`src/rtl/i2s_pkg.sv`:
```
// Shared constants and helpers for the I2S player: frame geometry and default sizing.
package i2s_pkg;

  localparam int FRAME_BITS        = 64;
  localparam int SLOT_BITS         = 32;
  localparam int DEFAULT_DATA_W    = 16;
  localparam int DEFAULT_BCLK_HALF = 4;

  typedef enum logic {
    SLOT_LEFT  = 1'b0,
    SLOT_RIGHT = 1'b1
  } slot_e;

  // Slot position 0 is the one-bit I2S delay; positions 1..data_w carry sample bits MSB first.
  function automatic logic slot_carries_data(input logic [4:0] pos, input int data_w);
    return (pos != 5'd0) && (int'(pos) <= data_w);
  endfunction

endpackage

```
`src/rtl/i2s_bclk_gen.sv`:
```
// Bit-clock divider: toggles dac_bclk every BCLK_HALF system clocks and flags the falling-edge cycle.
module i2s_bclk_gen
  import i2s_pkg::*;
#(
  parameter int BCLK_HALF = DEFAULT_BCLK_HALF
) (
  input  logic clk_12mhz,
  input  logic rst,
  output logic dac_bclk,
  output logic bclk_fall
);

  localparam int CNT_W = (BCLK_HALF > 1) ? $clog2(BCLK_HALF) : 1;
  localparam logic [CNT_W-1:0] LAST_CNT = CNT_W'(BCLK_HALF - 1);

  logic [CNT_W-1:0] div_cnt;
  logic             wrap;

  assign wrap = (div_cnt == LAST_CNT);

  // High on the clk edge where the registered dac_bclk is about to go 1->0.
  assign bclk_fall = wrap & dac_bclk;

  always_ff @(posedge clk_12mhz or posedge rst) begin
    if (rst) begin
      div_cnt  <= '0;
      dac_bclk <= 1'b0;
    end else if (wrap) begin
      div_cnt  <= '0;
      dac_bclk <= ~dac_bclk;
    end else begin
      div_cnt  <= div_cnt + 1'b1;
    end
  end

endmodule

```
`src/rtl/i2s_player.sv`:
```
// Mono I2S transmitter: latches one sample per 64-bit frame and sends it MSB first in both slots.
// Optional build macro I2S_RIGHT_MUTE_EN silences the right slot while keeping LRCK timing.
module i2s_player
  import i2s_pkg::*;
#(
  parameter int DATA_W    = DEFAULT_DATA_W,
  parameter int BCLK_HALF = DEFAULT_BCLK_HALF
) (
  input  logic              clk_12mhz,
  input  logic              rst,
  input  logic [DATA_W-1:0] audio_in,
  output logic              dac_bclk,
  output logic              dac_lrck,
  output logic              dac_din
);

  localparam int BIT_W = $clog2(FRAME_BITS);
  localparam int POS_W = $clog2(SLOT_BITS);

  logic              bclk_fall;
  logic [BIT_W-1:0]  bit_cnt;
  logic [BIT_W-1:0]  next_bit;
  logic [POS_W-1:0]  next_pos;
  logic [DATA_W-1:0] latched_sample;
  logic [DATA_W-1:0] shifted;
  logic              next_din;

  i2s_bclk_gen #(
    .BCLK_HALF(BCLK_HALF)
  ) u_bclk (
    .clk_12mhz(clk_12mhz),
    .rst      (rst),
    .dac_bclk (dac_bclk),
    .bclk_fall(bclk_fall)
  );

  assign next_bit = bit_cnt + 1'b1;
  assign next_pos = next_bit[POS_W-1:0];

  // Outputs are computed for the bit position being entered, so every output is a plain register.
  always_comb begin
    next_din = 1'b0;
    shifted  = latched_sample << (next_pos - 1'b1);
    if (slot_carries_data(next_pos, DATA_W)) begin
      next_din = shifted[DATA_W-1];
    end
`ifdef I2S_RIGHT_MUTE_EN
    if (next_bit[BIT_W-1]) begin
      next_din = 1'b0;
    end
`endif
  end

  always_ff @(posedge clk_12mhz or posedge rst) begin
    if (rst) begin
      bit_cnt        <= '0;
      dac_lrck       <= SLOT_LEFT;
      dac_din        <= 1'b0;
      latched_sample <= '0;
    end else if (bclk_fall) begin
      bit_cnt  <= next_bit;
      dac_lrck <= next_bit[BIT_W-1] ? SLOT_RIGHT : SLOT_LEFT;
      dac_din  <= next_din;
      if (next_bit == '0) begin
        latched_sample <= audio_in;
      end
    end
  end

endmodule

```
`config.mk`:
```
export PLATFORM = asap7
export DESIGN_NAME = i2s_player
export DESIGN_NICKNAME = d
export VERILOG_FILES = /design/src/rtl/i2s_pkg.sv /design/src/rtl/i2s_bclk_gen.sv /design/src/rtl/i2s_player.sv
export SDC_FILE = /design/constraint.sdc
export NUM_CORES = 1
export LEC_CHECK = 0
export BUFFER_PORTS_ARGS = -buffer_cell BUFx3_ASAP7_75t_R
export CORE_UTILIZATION = 43
export CORNER = WC
export CTS_BUF_LIST = BUFx16f_ASAP7_75t_R
export CTS_CLUSTER_SIZE = 8
export DETAILED_ROUTE_END_ITERATION = 12
export MAX_ROUTING_LAYER = M5
export PLACE_DENSITY = 0.71
export SLEW_MARGIN = 20
export SYNTH_ARGS = -nofsm -noshare
export SYNTH_HDL_FRONTEND = slang
export SYNTH_SLANG_ARGS = --single-unit
```
`constraint.sdc`:
```
# times in ps, capacitances in fF
create_clock -name clk_12mhz -period 1040 [get_ports clk_12mhz]
set_input_delay 104 -clock clk_12mhz [delete_from_list [all_inputs] [get_ports clk_12mhz]]
set_output_delay 104 -clock clk_12mhz [all_outputs]
set_load 5 [all_outputs]
```
==> impl_metrics.csv, run 1 <==
group,metric,value,unit
outcome,outcome,"finished clean",
timing,hold_viol,0,
detailed_routing,drtPass1Iterations,2,
synthesis,yosys.area.top_type_share,53.0,%
worst_setup_path,r2r_setup_slack,491,ps
cts,clk-insertion-delay-late,51,ps
detailed_routing,ant_nets_after_route,0,
timing,relSlewSlack,33.0,%
power,fin_total_pwr,0.0000391,W
place,preCtsSetupSlack,495,ps
worst_setup_path,timing.critical_path.cells,"OR4x1 -> OR4x1 -> OR3x1 -> BUFx2 -> NAND2x1 -> OA21x2",
timing,slew_violations,0,
final_layout,finished_layout_cell_area,23.4,um^2
final_layout,total_inserted_antenna_cells,0,
timing,timing_worst_slew_pin_value,214,ps
timing,finalSetupTns,0,ps
worst_hold_path,timing.hold.worst_path_depth,2,
cts,clockBufferDepth,2,
worst_setup_path,timing.critical_path.arrival,568,ps
place,hpwl,214,um
synthesis,synth_cell_type_count,18,
final_layout,finalCoreUtilization,55.4,%
cts,root_buffer,"BUFx16f",
synthesis,avgSynthCellArea,0.155,um^2
worst_setup_path,endpoint_kind,"flop",
synthesis,post_synth_main_area_contributors,"DFFASRHQNx1 53%, NAND2x1 11%, OA21x2 9.3%, OA211x2 5.0%, INVx1 3.5%",
global_route,grt_pass1_vias,1086,
cts,cts_hold_repair.buffers,0,
worst_setup_path,worst-path-max-fanout,33,
final_layout,drive_above_1_share,35.5,%
synthesis,ys_seq_area_share,53.0,%
cts,ctsResizeCount,0,
die,die_h,8.58,um
power,power.ir.vdd_worst,606,uV
global_route,first_pass_grt_wire_length,477,um
timing,final_min_period_over_clock_period,52.8,%
die,fp.dieArea,73.5,um^2
power,pwr_density_cell,1670,nW/um^2
worst_setup_path,ff2ff_path_depth,6,
worst_setup_path,worstReg2RegEnd,"latched_sample[1]",
detailed_routing,remaining_drc_errors,0,
cts,htree_levels,1,
power,p_leak,273,nW
place,placed_cell_area,22.3,um^2
cts,cts-buffers-inserted,3,
synthesis,post-synth-top-count-cell,"DFFASRHQNx1",
cts,clkSinkCount,26,
detailed_routing,via_per_inst,5.36,
die,dieWidth,8.58,um
worst_setup_path,timing.critical_path.from_type,"flop",
cts,path_clk_slew,16,ps
place,finalWeightedCongestion,0.528,
worst_setup_path,crit_path_start,"u_bclk.div_cnt[0]",
worst_setup_path,library_cell_contributing_the_largest_single_delay_on_the_critical_path,"DFFASRHQNx1",
timing,period_minus_slack,549,ps
synthesis,synthDominantAreaCellType,"DFFASRHQNx1",
worst_setup_path,critical_path.max_stage_delay,117,ps
synthesis,synth_common_cells,"26 x DFFASRHQNx1, 24 x NAND2x1, 17 x OA21x2",
timing,skew,2.01,ps
worst_setup_path,worst-endpoint-required,1059,ps
timing,report.final.setup_viol,0,
final_layout,ff_latch_area,9.86,um^2
timing,max_clock_freq,1820,MHz
die,placeableCoreArea,42.3,um^2
die,core.rowCount,24,
die,floorplan.io_pins,21,
global_route,grt_start_max_net_pins,34,
synthesis,ffs_latches_synth,26,
detailed_routing,wl,280,um
synthesis,synthesis.yosys.warnings,1,
timing,fin_ws,491,ps
die,initial_core_util,43.9,%
synthesis,synthesis.area,18.6,um^2
final_layout,final_net_count,186,
worst_hold_path,min_path_type,"in2reg",
final_layout,layout.filler_cells,236,
job,maxCapViolations,0,
cts,tritoncts_clock_tree,"done",
final_layout,multi_input_comb_area,7.36,um^2
global_route,gr-total-overflow,0,
worst_setup_path,critical_path_capture_point,"latched_sample[1]",
detailed_routing,routed_wire_length_per_instance,1.31,um
timing,rsz0062_at_grt,"false",
worst_setup_path,worstSetupPathType,"reg2reg",
synthesis,dominant_synthesized_flop_cell,"DFFASRHQNx1",
final_layout,layout-area-overhead-vs-synth,26.1,%
detailed_routing,via_count,1146,
worst_setup_path,worstReg2RegStart,"u_bclk.div_cnt[0]",
synthesis,synth-async-reset-ratio,100,%
global_route,global_router_s_overall_resource_usage,6.43,%
synthesis,synth_cells,120,
place,io_buffers,20,
worst_setup_path,cp_common_cell,"OR4x1",
cts,post_cts_setup_buffers,0,
detailed_routing,drt-initial-drc-count,30,
==> layer usage <==
metal / routed length (um) / up-vias / global-route usage, %
M7: 0 / - / -
M6: 0 / 0 / -
M5: 11 / 0 / 2.13
M4: 18 / 16 / 1.37
M3: 133 / 59 / 9.32
M2: 116 / 614 / 11.4
M1: - / 457 / -
==> cell usage in the layout, fill, tap and decap left out, drive strengths merged, types with 3 or more instances in the layout <==
cell / synthesis / routed
XOR2: 3 / 3
OA21: 17 / 17
OA211: 8 / 8
TIEHI: 1 / 26
DFFASRHQN: 26 / 26
NAND2: 24 / 24
INV: 15 / 15
OR3: 7 / 7
BUF: 6 / 27
==> power breakdown <==
part	internal (W)	switching, W
clock network	0.0000156	0.00000760
logic	0.000000985	0.00000115
registers	0.0000135	0
==> sequential cells by signal, indices dropped and copies added (netlist names) <==
register / cells
bit_cnt: 5
dac_din: 1
dac_lrck: 1
latched_sample: 16
u_bclk.dac_bclk: 1
u_bclk.div_cnt: 2
==> kinds of logic (layout without fill, tap and decap cells) <==
group | Yosys count | count (layout) | synth area share [%]
buf+inv | 21 | 42 | 7.14
flops | 26 | 26 | 53.0
other cells | 1 | 26 | 0.235
simple gates | 40 | 40 | 19.7
xor+xnor | 5 | 5 | 4.31
compound gates | 27 | 27 | 15.6
==> worst max-delay path: cells and delay by family (launching register included) <==
kind                   cells  cell delay, ps
AO/OA/AOI/OAI              1              40
buffers and inverters      1              91
flip-flops                 1             117
AND/OR/NAND/NOR            4             259
==> worst min path at each step <==
| stage | slack [ps] | startpoint | endpoint |
|---|---|---|---|
| after floorplan | 91 | u_bclk.div_cnt[0] | u_bclk.div_cnt[0] |
| after global placement | 97 | u_bclk.div_cnt[0] | u_bclk.div_cnt[0] |
| after detailed placement | 97 | u_bclk.div_cnt[0] | u_bclk.div_cnt[0] |
| after CTS | 86 | audio_in[14] | latched_sample[14] |
| after global routing | 85 | audio_in[14] | latched_sample[14] |
| final | 86 | audio_in[3] | latched_sample[3] |
==> metrics by stage <==
| stage | hold WS [ps] | instances |
|---|---|---|
| after CTS | 86.2 | 212 |
| after detailed placement | 96.9 | 209 |
| after global placement | 97.4 | 209 |
| after floorplan | 91.1 | 145 |
| final | 86.3 | 214 |
| after global routing | 85.5 | 214 |
==> area by class of cell <==
| cell class | instances | share of cell area [%] |
|---|---|---|
| Clock buffer | 3 | 4.10 |
| Timing Repair Buffer | 24 | 8.83 |
| Sequential cell | 26 | 42.0 |
| Multi-Input combinational cell | 72 | 31.4 |
| Inverter | 15 | 2.80 |
| Tap cell | 48 | 5.97 |
| Tie cell | 26 | 4.85 |
Power figures use the tool's default switching activity.
==> run 2, diff against run 1 <==
==> constraint.sdc (replaced) <==
# times in ps, capacitances in fF
create_clock -name clk_12mhz -period 520 [get_ports clk_12mhz]
set_input_delay 52 -clock clk_12mhz [delete_from_list [all_inputs] [get_ports clk_12mhz]]
set_output_delay 52 -clock clk_12mhz [all_outputs]
set_load 5 [all_outputs]
==> run 2 against run 1 <==
Clock power increased by 100%. Die area stayed put. Count of clock-buffer cells in the layout unchanged. Setup slack got worse by 440 ps. Clock skew grew 0.18 ps. Global-route usage is 0.30 points higher. Flip-flop and latch count stayed put. Non-clock buffer count grew 4. Sequential share of layout area down 0.49 points. Final cell count rose by 1.9%. Total power is 99% higher. Combinational power grew 93%.
==> impl_metrics.csv, run 2 (synthesized netlist as in run 1, its figures left out) <==
group,metric,value,unit
die,floorplan.io_pins,21,
cts,htree_levels,1,
timing,timing_worst_slew_pin_value,148,ps
die,dieWidth,8.58,um
final_layout,final_net_count,190,
worst_setup_path,timing.critical_path.from_type,"flop",
global_route,gr-total-overflow,0,
detailed_routing,via_count,1151,
final_layout,ff_latch_area,9.86,um^2
worst_setup_path,timing.critical_path.arrival,490,ps
power,switching_power_share_of_the_total,22.4,%
die,initial_core_util,43.9,%
cts,cts-buffers-inserted,3,
cts,post_cts_setup_buffers,0,
power,power.share.clock,59.5,%
timing,rsz0062_at_grt,"false",
timing,max_clock_freq,2130,MHz
final_layout,reg.largest.list,"latched_sample (16), bit_cnt (5), u_bclk.div_cnt (2)",
power,share_seq_of_total_power,34.7,%
cts,clockBufferDepth,2,
die,core.rowCount,24,
final_layout,layout.filler_cells,233,
power,pwr_density_cell,3290,nW/um^2
final_layout,multi_input_comb_area,7.36,um^2
global_route,first_pass_grt_wire_length,494,um
global_route,grt_pass1_vias,1148,
detailed_routing,drtPass1Iterations,2,
timing,relSlewSlack,53.8,%
worst_setup_path,worst-path-max-fanout,23,
final_layout,total_inserted_antenna_cells,0,
timing,final_min_period_over_clock_period,90.3,%
job,maxCapViolations,0,
detailed_routing,remaining_drc_errors,0,
power,logic_pwr_share,5.8,%
final_layout,finished_layout_cell_area,23.7,um^2
cts,cts_hold_repair.buffers,0,
worst_hold_path,timing.hold.worst_path_depth,2,
worst_hold_path,hold_start,"audio_in[0]",
place,io_buffers,20,
timing,finalSetupTns,0,ps
detailed_routing,drt-initial-drc-count,22,
final_layout,layout-area-overhead-vs-synth,27.6,%
cts,clk-insertion-delay-late,51,ps
final_layout,drive_above_1_share,37.1,%
power,p_int,0.0000602,W
die,die_h,8.58,um
worst_setup_path,worstReg2RegEnd,"latched_sample[1]",
global_route,grt_start_max_net_pins,24,
worst_setup_path,ff2ff_path_depth,6,
timing,report.final.setup_viol,0,
final_layout,max_flop_register,"latched_sample",
cts,tritoncts_clock_tree,"done",
cts,ctsResizeCount,0,
power,p_leak,278,nW
place,hpwl,223,um
cts,root_buffer,"BUFx16f",
final_layout,mostFrequentLayoutCells,"26 x DFFASRHQNx1, 26 x TIEHIx1, 24 x NAND2x1",
detailed_routing,ant_nets_after_route,0,
outcome,outcome,"finished clean",
die,fp.dieArea,73.5,um^2
worst_setup_path,endpoint_kind,"flop",
timing,slew_violations,0,
power,power.net_switching,0.0000174,W
final_layout,flip_flop_count_of_the_largest_register_all_copies_and_words_added,16,
power,power.ir.vdd_worst,1360,uV
worst_setup_path,r2r_setup_slack,50,ps
worst_setup_path,worstSetupPathType,"reg2reg",
timing,hold_viol,0,
detailed_routing,routed_wire_length_per_instance,1.30,um
cts,clkSinkCount,26,
global_route,global_router_s_overall_resource_usage,6.73,%
worst_hold_path,hold_end,"latched_sample[0]",
worst_setup_path,worstReg2RegStart,"u_bclk.dac_bclk",
worst_setup_path,worst-endpoint-required,540,ps
cts,path_clk_slew,16,ps
die,placeableCoreArea,42.3,um^2
timing,skew,2.19,ps
timing,period_minus_slack,470,ps
place,finalWeightedCongestion,0.528,
place,placed_cell_area,22.8,um^2
detailed_routing,via_per_inst,5.28,
worst_hold_path,min_path_type,"in2reg",
detailed_routing,wl,283,um
run 2: per-stage QoR:
| step | hold WS (ps) | std cells | total power (W) | setup WS [ps] | util, % |
|---|---|---|---|---|---|
| finish | 34.2 | 218 | 0.0000780 | 50.3 | 56.0 |
| floorplan | 66.8 | 145 | 0.0000295 | 49.2 | - |
| CTS | 34.1 | 218 | 0.0000785 | 46.9 | 56.0 |
| global route | 32.7 | 218 | 0.0000802 | 34.6 | 56.0 |
| global placement | 90.1 | 215 | 0.0000320 | 59.8 | 53.8 |
| detailed placement | 90.4 | 215 | 0.0000320 | 49.4 | 53.8 |
run 2: power by group through the flow:
stage          clock (W)  combinational, W  sequential (W)
2_1_floorplan          0        0.00000191       0.0000276
3_3_place_gp           0        0.00000442       0.0000276
3_5_place_dp           0        0.00000446       0.0000276
4_1_cts        0.0000469        0.00000446       0.0000271
5_1_grt        0.0000484        0.00000480       0.0000271
6_report       0.0000464        0.00000449       0.0000271
run 2: cell type report:
class,count,share of cell area [%]
Sequential cell,26,41.5
Clock buffer,3,4.06
Inverter,15,2.77
Timing Repair Buffer,28,9.90
Tie cell,26,4.79
Tap cell,48,5.90
Multi-Input combinational cell,72,31.0
run 2: metal layers:
metal  vias to the layer above  wire, um  global-route usage [%]
M6                           0         0                       -
M7                           -         0                       -
M4                          17        17                    1.76
M1                         465         -                       -
M5                           0        15                    2.41
M2                         624       112                    11.5
M3                          45       137                    9.79
run 2: worst max-delay path by stage:
stage,from,to,cells past startpoint
3_5_place_dp,u_bclk.dac_bclk,latched_sample[1],6
3_3_place_gp,u_bclk.dac_bclk,latched_sample[14],6
4_1_cts,u_bclk.dac_bclk,latched_sample[1],6
5_1_grt,u_bclk.dac_bclk,latched_sample[1],6
2_1_floorplan,u_bclk.div_cnt[0],latched_sample[10],7
6_report,u_bclk.dac_bclk,latched_sample[1],6
run 2: critical path, cell delays in order (launching register included):
cell and delay (ps):
DFFASRHQNx1 93, OR4x1 80, OR4x1 78, OR3x1 55, BUFx3 60, NAND2x1 33, OA21x2 37
==> run 3, diff against run 2 <==
--- a/config.mk
+++ b/config.mk
@@ -5,6 +5,7 @@
 export SDC_FILE = /design/constraint.sdc
 export NUM_CORES = 1
 export LEC_CHECK = 0
+export ABC_AREA = 1
 export BUFFER_PORTS_ARGS = -buffer_cell BUFx3_ASAP7_75t_R
 export CORE_UTILIZATION = 43
 export CORNER = WC
@@ -12,7 +13,7 @@
 export CTS_CLUSTER_SIZE = 8
 export DETAILED_ROUTE_END_ITERATION = 12
 export MAX_ROUTING_LAYER = M5
-export PLACE_DENSITY = 0.71
+export PLACE_DENSITY = 0.7
 export SLEW_MARGIN = 20
 export SYNTH_ARGS = -nofsm -noshare
 export SYNTH_HDL_FRONTEND = slang
==> run 3 against run 2 <==
Area after synthesis grew 31%. Final area is 24% higher. Core utilization fell by 2.1 points. Count of clock-buffer cells in the layout did not move. Critical endpoint is now latched_sample[0].
==> impl_metrics.csv, run 3 <==
group,metric,value,unit
worst_setup_path,cp_top_family,"simple AND/OR/NAND/NOR gates",
die,die_h,9.51,um
cts,path_clk_slew,17,ps
synthesis,dominant_synthesized_flop_cell,"DFFASRHQNx1",
timing,finalSetupTns,0,ps
worst_setup_path,cp_common_cell,"NAND2x2",
timing,rsz0062_at_grt,"false",
detailed_routing,drtPass1Iterations,3,
place,hpwl,269,um
global_route,grt_pass1_vias,1402,
cts,root_buffer,"BUFx16f",
cts,clockBufferDepth,2,
timing,slew_violations,0,
place,finalWeightedCongestion,0.535,
cts,ctsResizeCount,0,
global_route,gr-total-overflow,0,
worst_setup_path,timing.critical_path.arrival,450,ps
final_layout,finalCoreUtilization,54.0,%
worst_setup_path,worstSetupPathType,"reg2reg",
timing,skew,2.56,ps
synthesis,synth_cells,179,
worst_setup_path,worst-path-max-fanout,11,
place,io_buffers,20,
cts,clkSinkCount,26,
detailed_routing,ant_nets_after_route,0,
die,fp.dieArea,90.5,um^2
cts,cts-buffers-inserted,3,
detailed_routing,routed_wire_length_per_instance,1.24,um
worst_setup_path,timing.critical_path.from_type,"flop",
detailed_routing,wl,346,um
power,p_leak,353,nW
final_layout,total_inserted_antenna_cells,0,
power,pwr_density_cell,3040,nW/um^2
synthesis,synth-async-reset-ratio,100,%
detailed_routing,routed.top_layer,"M5",
final_layout,drive_above_1_share,29.6,%
timing,report.final.setup_viol,0,
detailed_routing,detail_route.wirelength.m2,148,um
final_layout,layout-area-overhead-vs-synth,20.8,%
synthesis,synthesis.yosys.warnings,1,
die,placeableCoreArea,54.3,um^2
worst_setup_path,endpoint_kind,"flop",
worst_setup_path,worst-endpoint-required,540,ps
synthesis,avgSynthCellArea,0.136,um^2
power,power.ir.vdd_worst,2280,uV
job,maxCapViolations,0,
timing,final_min_period_over_clock_period,82.7,%
synthesis,ys_seq_area_share,40.6,%
final_layout,final_common_cell,"INVx1",
global_route,first_pass_grt_wire_length,614,um
global_route,global_router_s_overall_resource_usage,6.92,%
synthesis,yosys.area.top_type_share,40.6,%
timing,relSlewSlack,46.5,%
synthesis,synthDominantAreaCellType,"DFFASRHQNx1",
worst_setup_path,buffering_stage_count_on_the_worst_path_with_inverters_included,1,
global_route,grt_start_max_net_pins,18,
synthesis,ffs_latches_synth,26,
detailed_routing,m4_wirelength,16,um
worst_setup_path,library_cell_contributing_the_largest_single_delay_on_the_critical_path,"DFFASRHQNx1",
die,initial_core_util,44.7,%
detailed_routing,m3RoutedLength,173,um
final_layout,flip_flop_count_of_the_largest_register_all_copies_and_words_added,16,
cts,htree_levels,1,
detailed_routing,remaining_drc_errors,0,
cts,tritoncts_clock_tree,"done",
detailed_routing,drt-initial-drc-count,21,
synthesis,synthesis.area,24.3,um^2
timing,max_clock_freq,2320,MHz
synthesis,post-synth-top-count-cell,"INVx1",
synthesis,synth_cell_type_count,20,
synthesis,post_synth_main_area_contributors,"DFFASRHQNx1 41%, NAND2x2 12%, NAND2x1 10%, INVx1 7.0%, OR3x1 5.8%",
timing,timing_worst_slew_pin_value,171,ps
worst_setup_path,timing.critical_path.cells,"NOR2x2 -> AND3x4 -> NAND3x2 -> OR2x2 -> BUFx6f -> NAND2x2 -> NAND2x2",
final_layout,final_net_count,246,
final_layout,reg.largest.list,"latched_sample (16), bit_cnt (5), u_bclk.div_cnt (2)",
die,dieWidth,9.51,um
die,floorplan.io_pins,21,
cts,clk-insertion-delay-late,51,ps
die,core.rowCount,27,
timing,hold_viol,0,
worst_hold_path,min_path_type,"in2reg",
detailed_routing,via_per_inst,4.86,
cts,cts_hold_repair.buffers,0,
synthesis,synth_common_cells,"39 x INVx1, 29 x NAND2x1, 26 x DFFASRHQNx1",
outcome,outcome,"finished clean",
timing,period_minus_slack,430,ps
cts,post_cts_setup_buffers,0,
final_layout,max_flop_register,"latched_sample",
worst_setup_path,critical_path.max_stage_delay,131,ps
final_layout,mostFrequentLayoutCells,"39 x INVx1, 29 x NAND2x1, 26 x DFFASRHQNx1, 26 x TIEHIx1",
detailed_routing,via_count,1361,
run 3: cell types whose count changed in the layout (fill, tap and decap cells not counted), moves of 4 or more:
cell     delta
INVx1      +24
NAND2x2    +20
OA21x2     -17
OR3x1       +9
AOI21x1     +8
OA211x2     -8
NAND2x1     +5
OAI21x1     +5
XOR2x2      +5
NOR2x1      +4
run 3: through the flow:
| step | power (W) | instance area (um^2) | instances | hold WS, ps | setup slack, ps |
|---|---|---|---|---|---|
| finish | 0.0000892 | 29.3 | 280 | 43.2 | 89.8 |
| global route | 0.0000910 | 29.3 | 280 | 45.8 | 73.2 |
| CTS | 0.0000895 | 29.3 | 280 | 43.1 | 88.1 |
| detailed placement | 0.0000428 | 28.4 | 277 | 79.7 | 88.1 |
| global placement | 0.0000428 | 28.4 | 277 | 79.2 | 96.9 |
| floorplan | 0.0000402 | 25.4 | 204 | 74.3 | 124 |
run 3: cell families after synthesis:
family                 synth area share [%]
AO/OA/AOI/OAI                          7.93
XOR/XNOR                               5.29
buffers and inverters                  10.9
flip-flops                             40.6
other                                 0.180
AND/OR/NAND/NOR                        35.1
run 3: worst paths after layout:
path | start | end | slack [ps] | cells after the start
worst max register to register | bit_cnt[1] | latched_sample[0] | 90 | 7
worst min-delay path | audio_in[14] | latched_sample[14] | 43 | 4
worst min register to register | u_bclk.div_cnt[0] | u_bclk.div_cnt[0] | 80 | 0
min in group asynchronous | rst | latched_sample[11] | 44 | 2
worst max-delay path | bit_cnt[1] | latched_sample[0] | 90 | 7
max in group asynchronous | rst | latched_sample[5] | 346 | 3
run 3: area by class of cell:
cell class | count | area [um^2]
Timing Repair Buffer | 25 | 2.19
Multi-Input combinational cell | 104 | 11.7
Sequential cell | 26 | 9.86
Tap cell | 54 | 1.57
Inverter | 42 | 1.88
Clock buffer | 3 | 0.962
Tie cell | 26 | 1.14
Fill cell | 305 | 25.0
run 3: routing by layer:
metal	GRT usage [%]	up-vias
M1	-	590
M2	12.1	727
M3	10.9	35
M4	1.38	9
M5	1.39	0
M6	-	0
M7	-	-
run 3: worst reg2reg max path, stage delays in order, from the launching register on:
cell,delay (ps)
DFFASRHQNx1,131
NOR2x2,32
AND3x4,47
NAND3x2,20
OR2x2,68
BUFx6f,59
NAND2x2,27
NAND2x2,16
run 3: power by group:
group | total (W) | switching [W] | internal, W
registers | 0.0000370 | 0 | 0.0000369
logic | 0.00000519 | 0.00000272 | 0.00000221
clock network | 0.0000471 | 0.0000158 | 0.0000313
total | 0.0000892 | 0.0000185 | 0.0000704
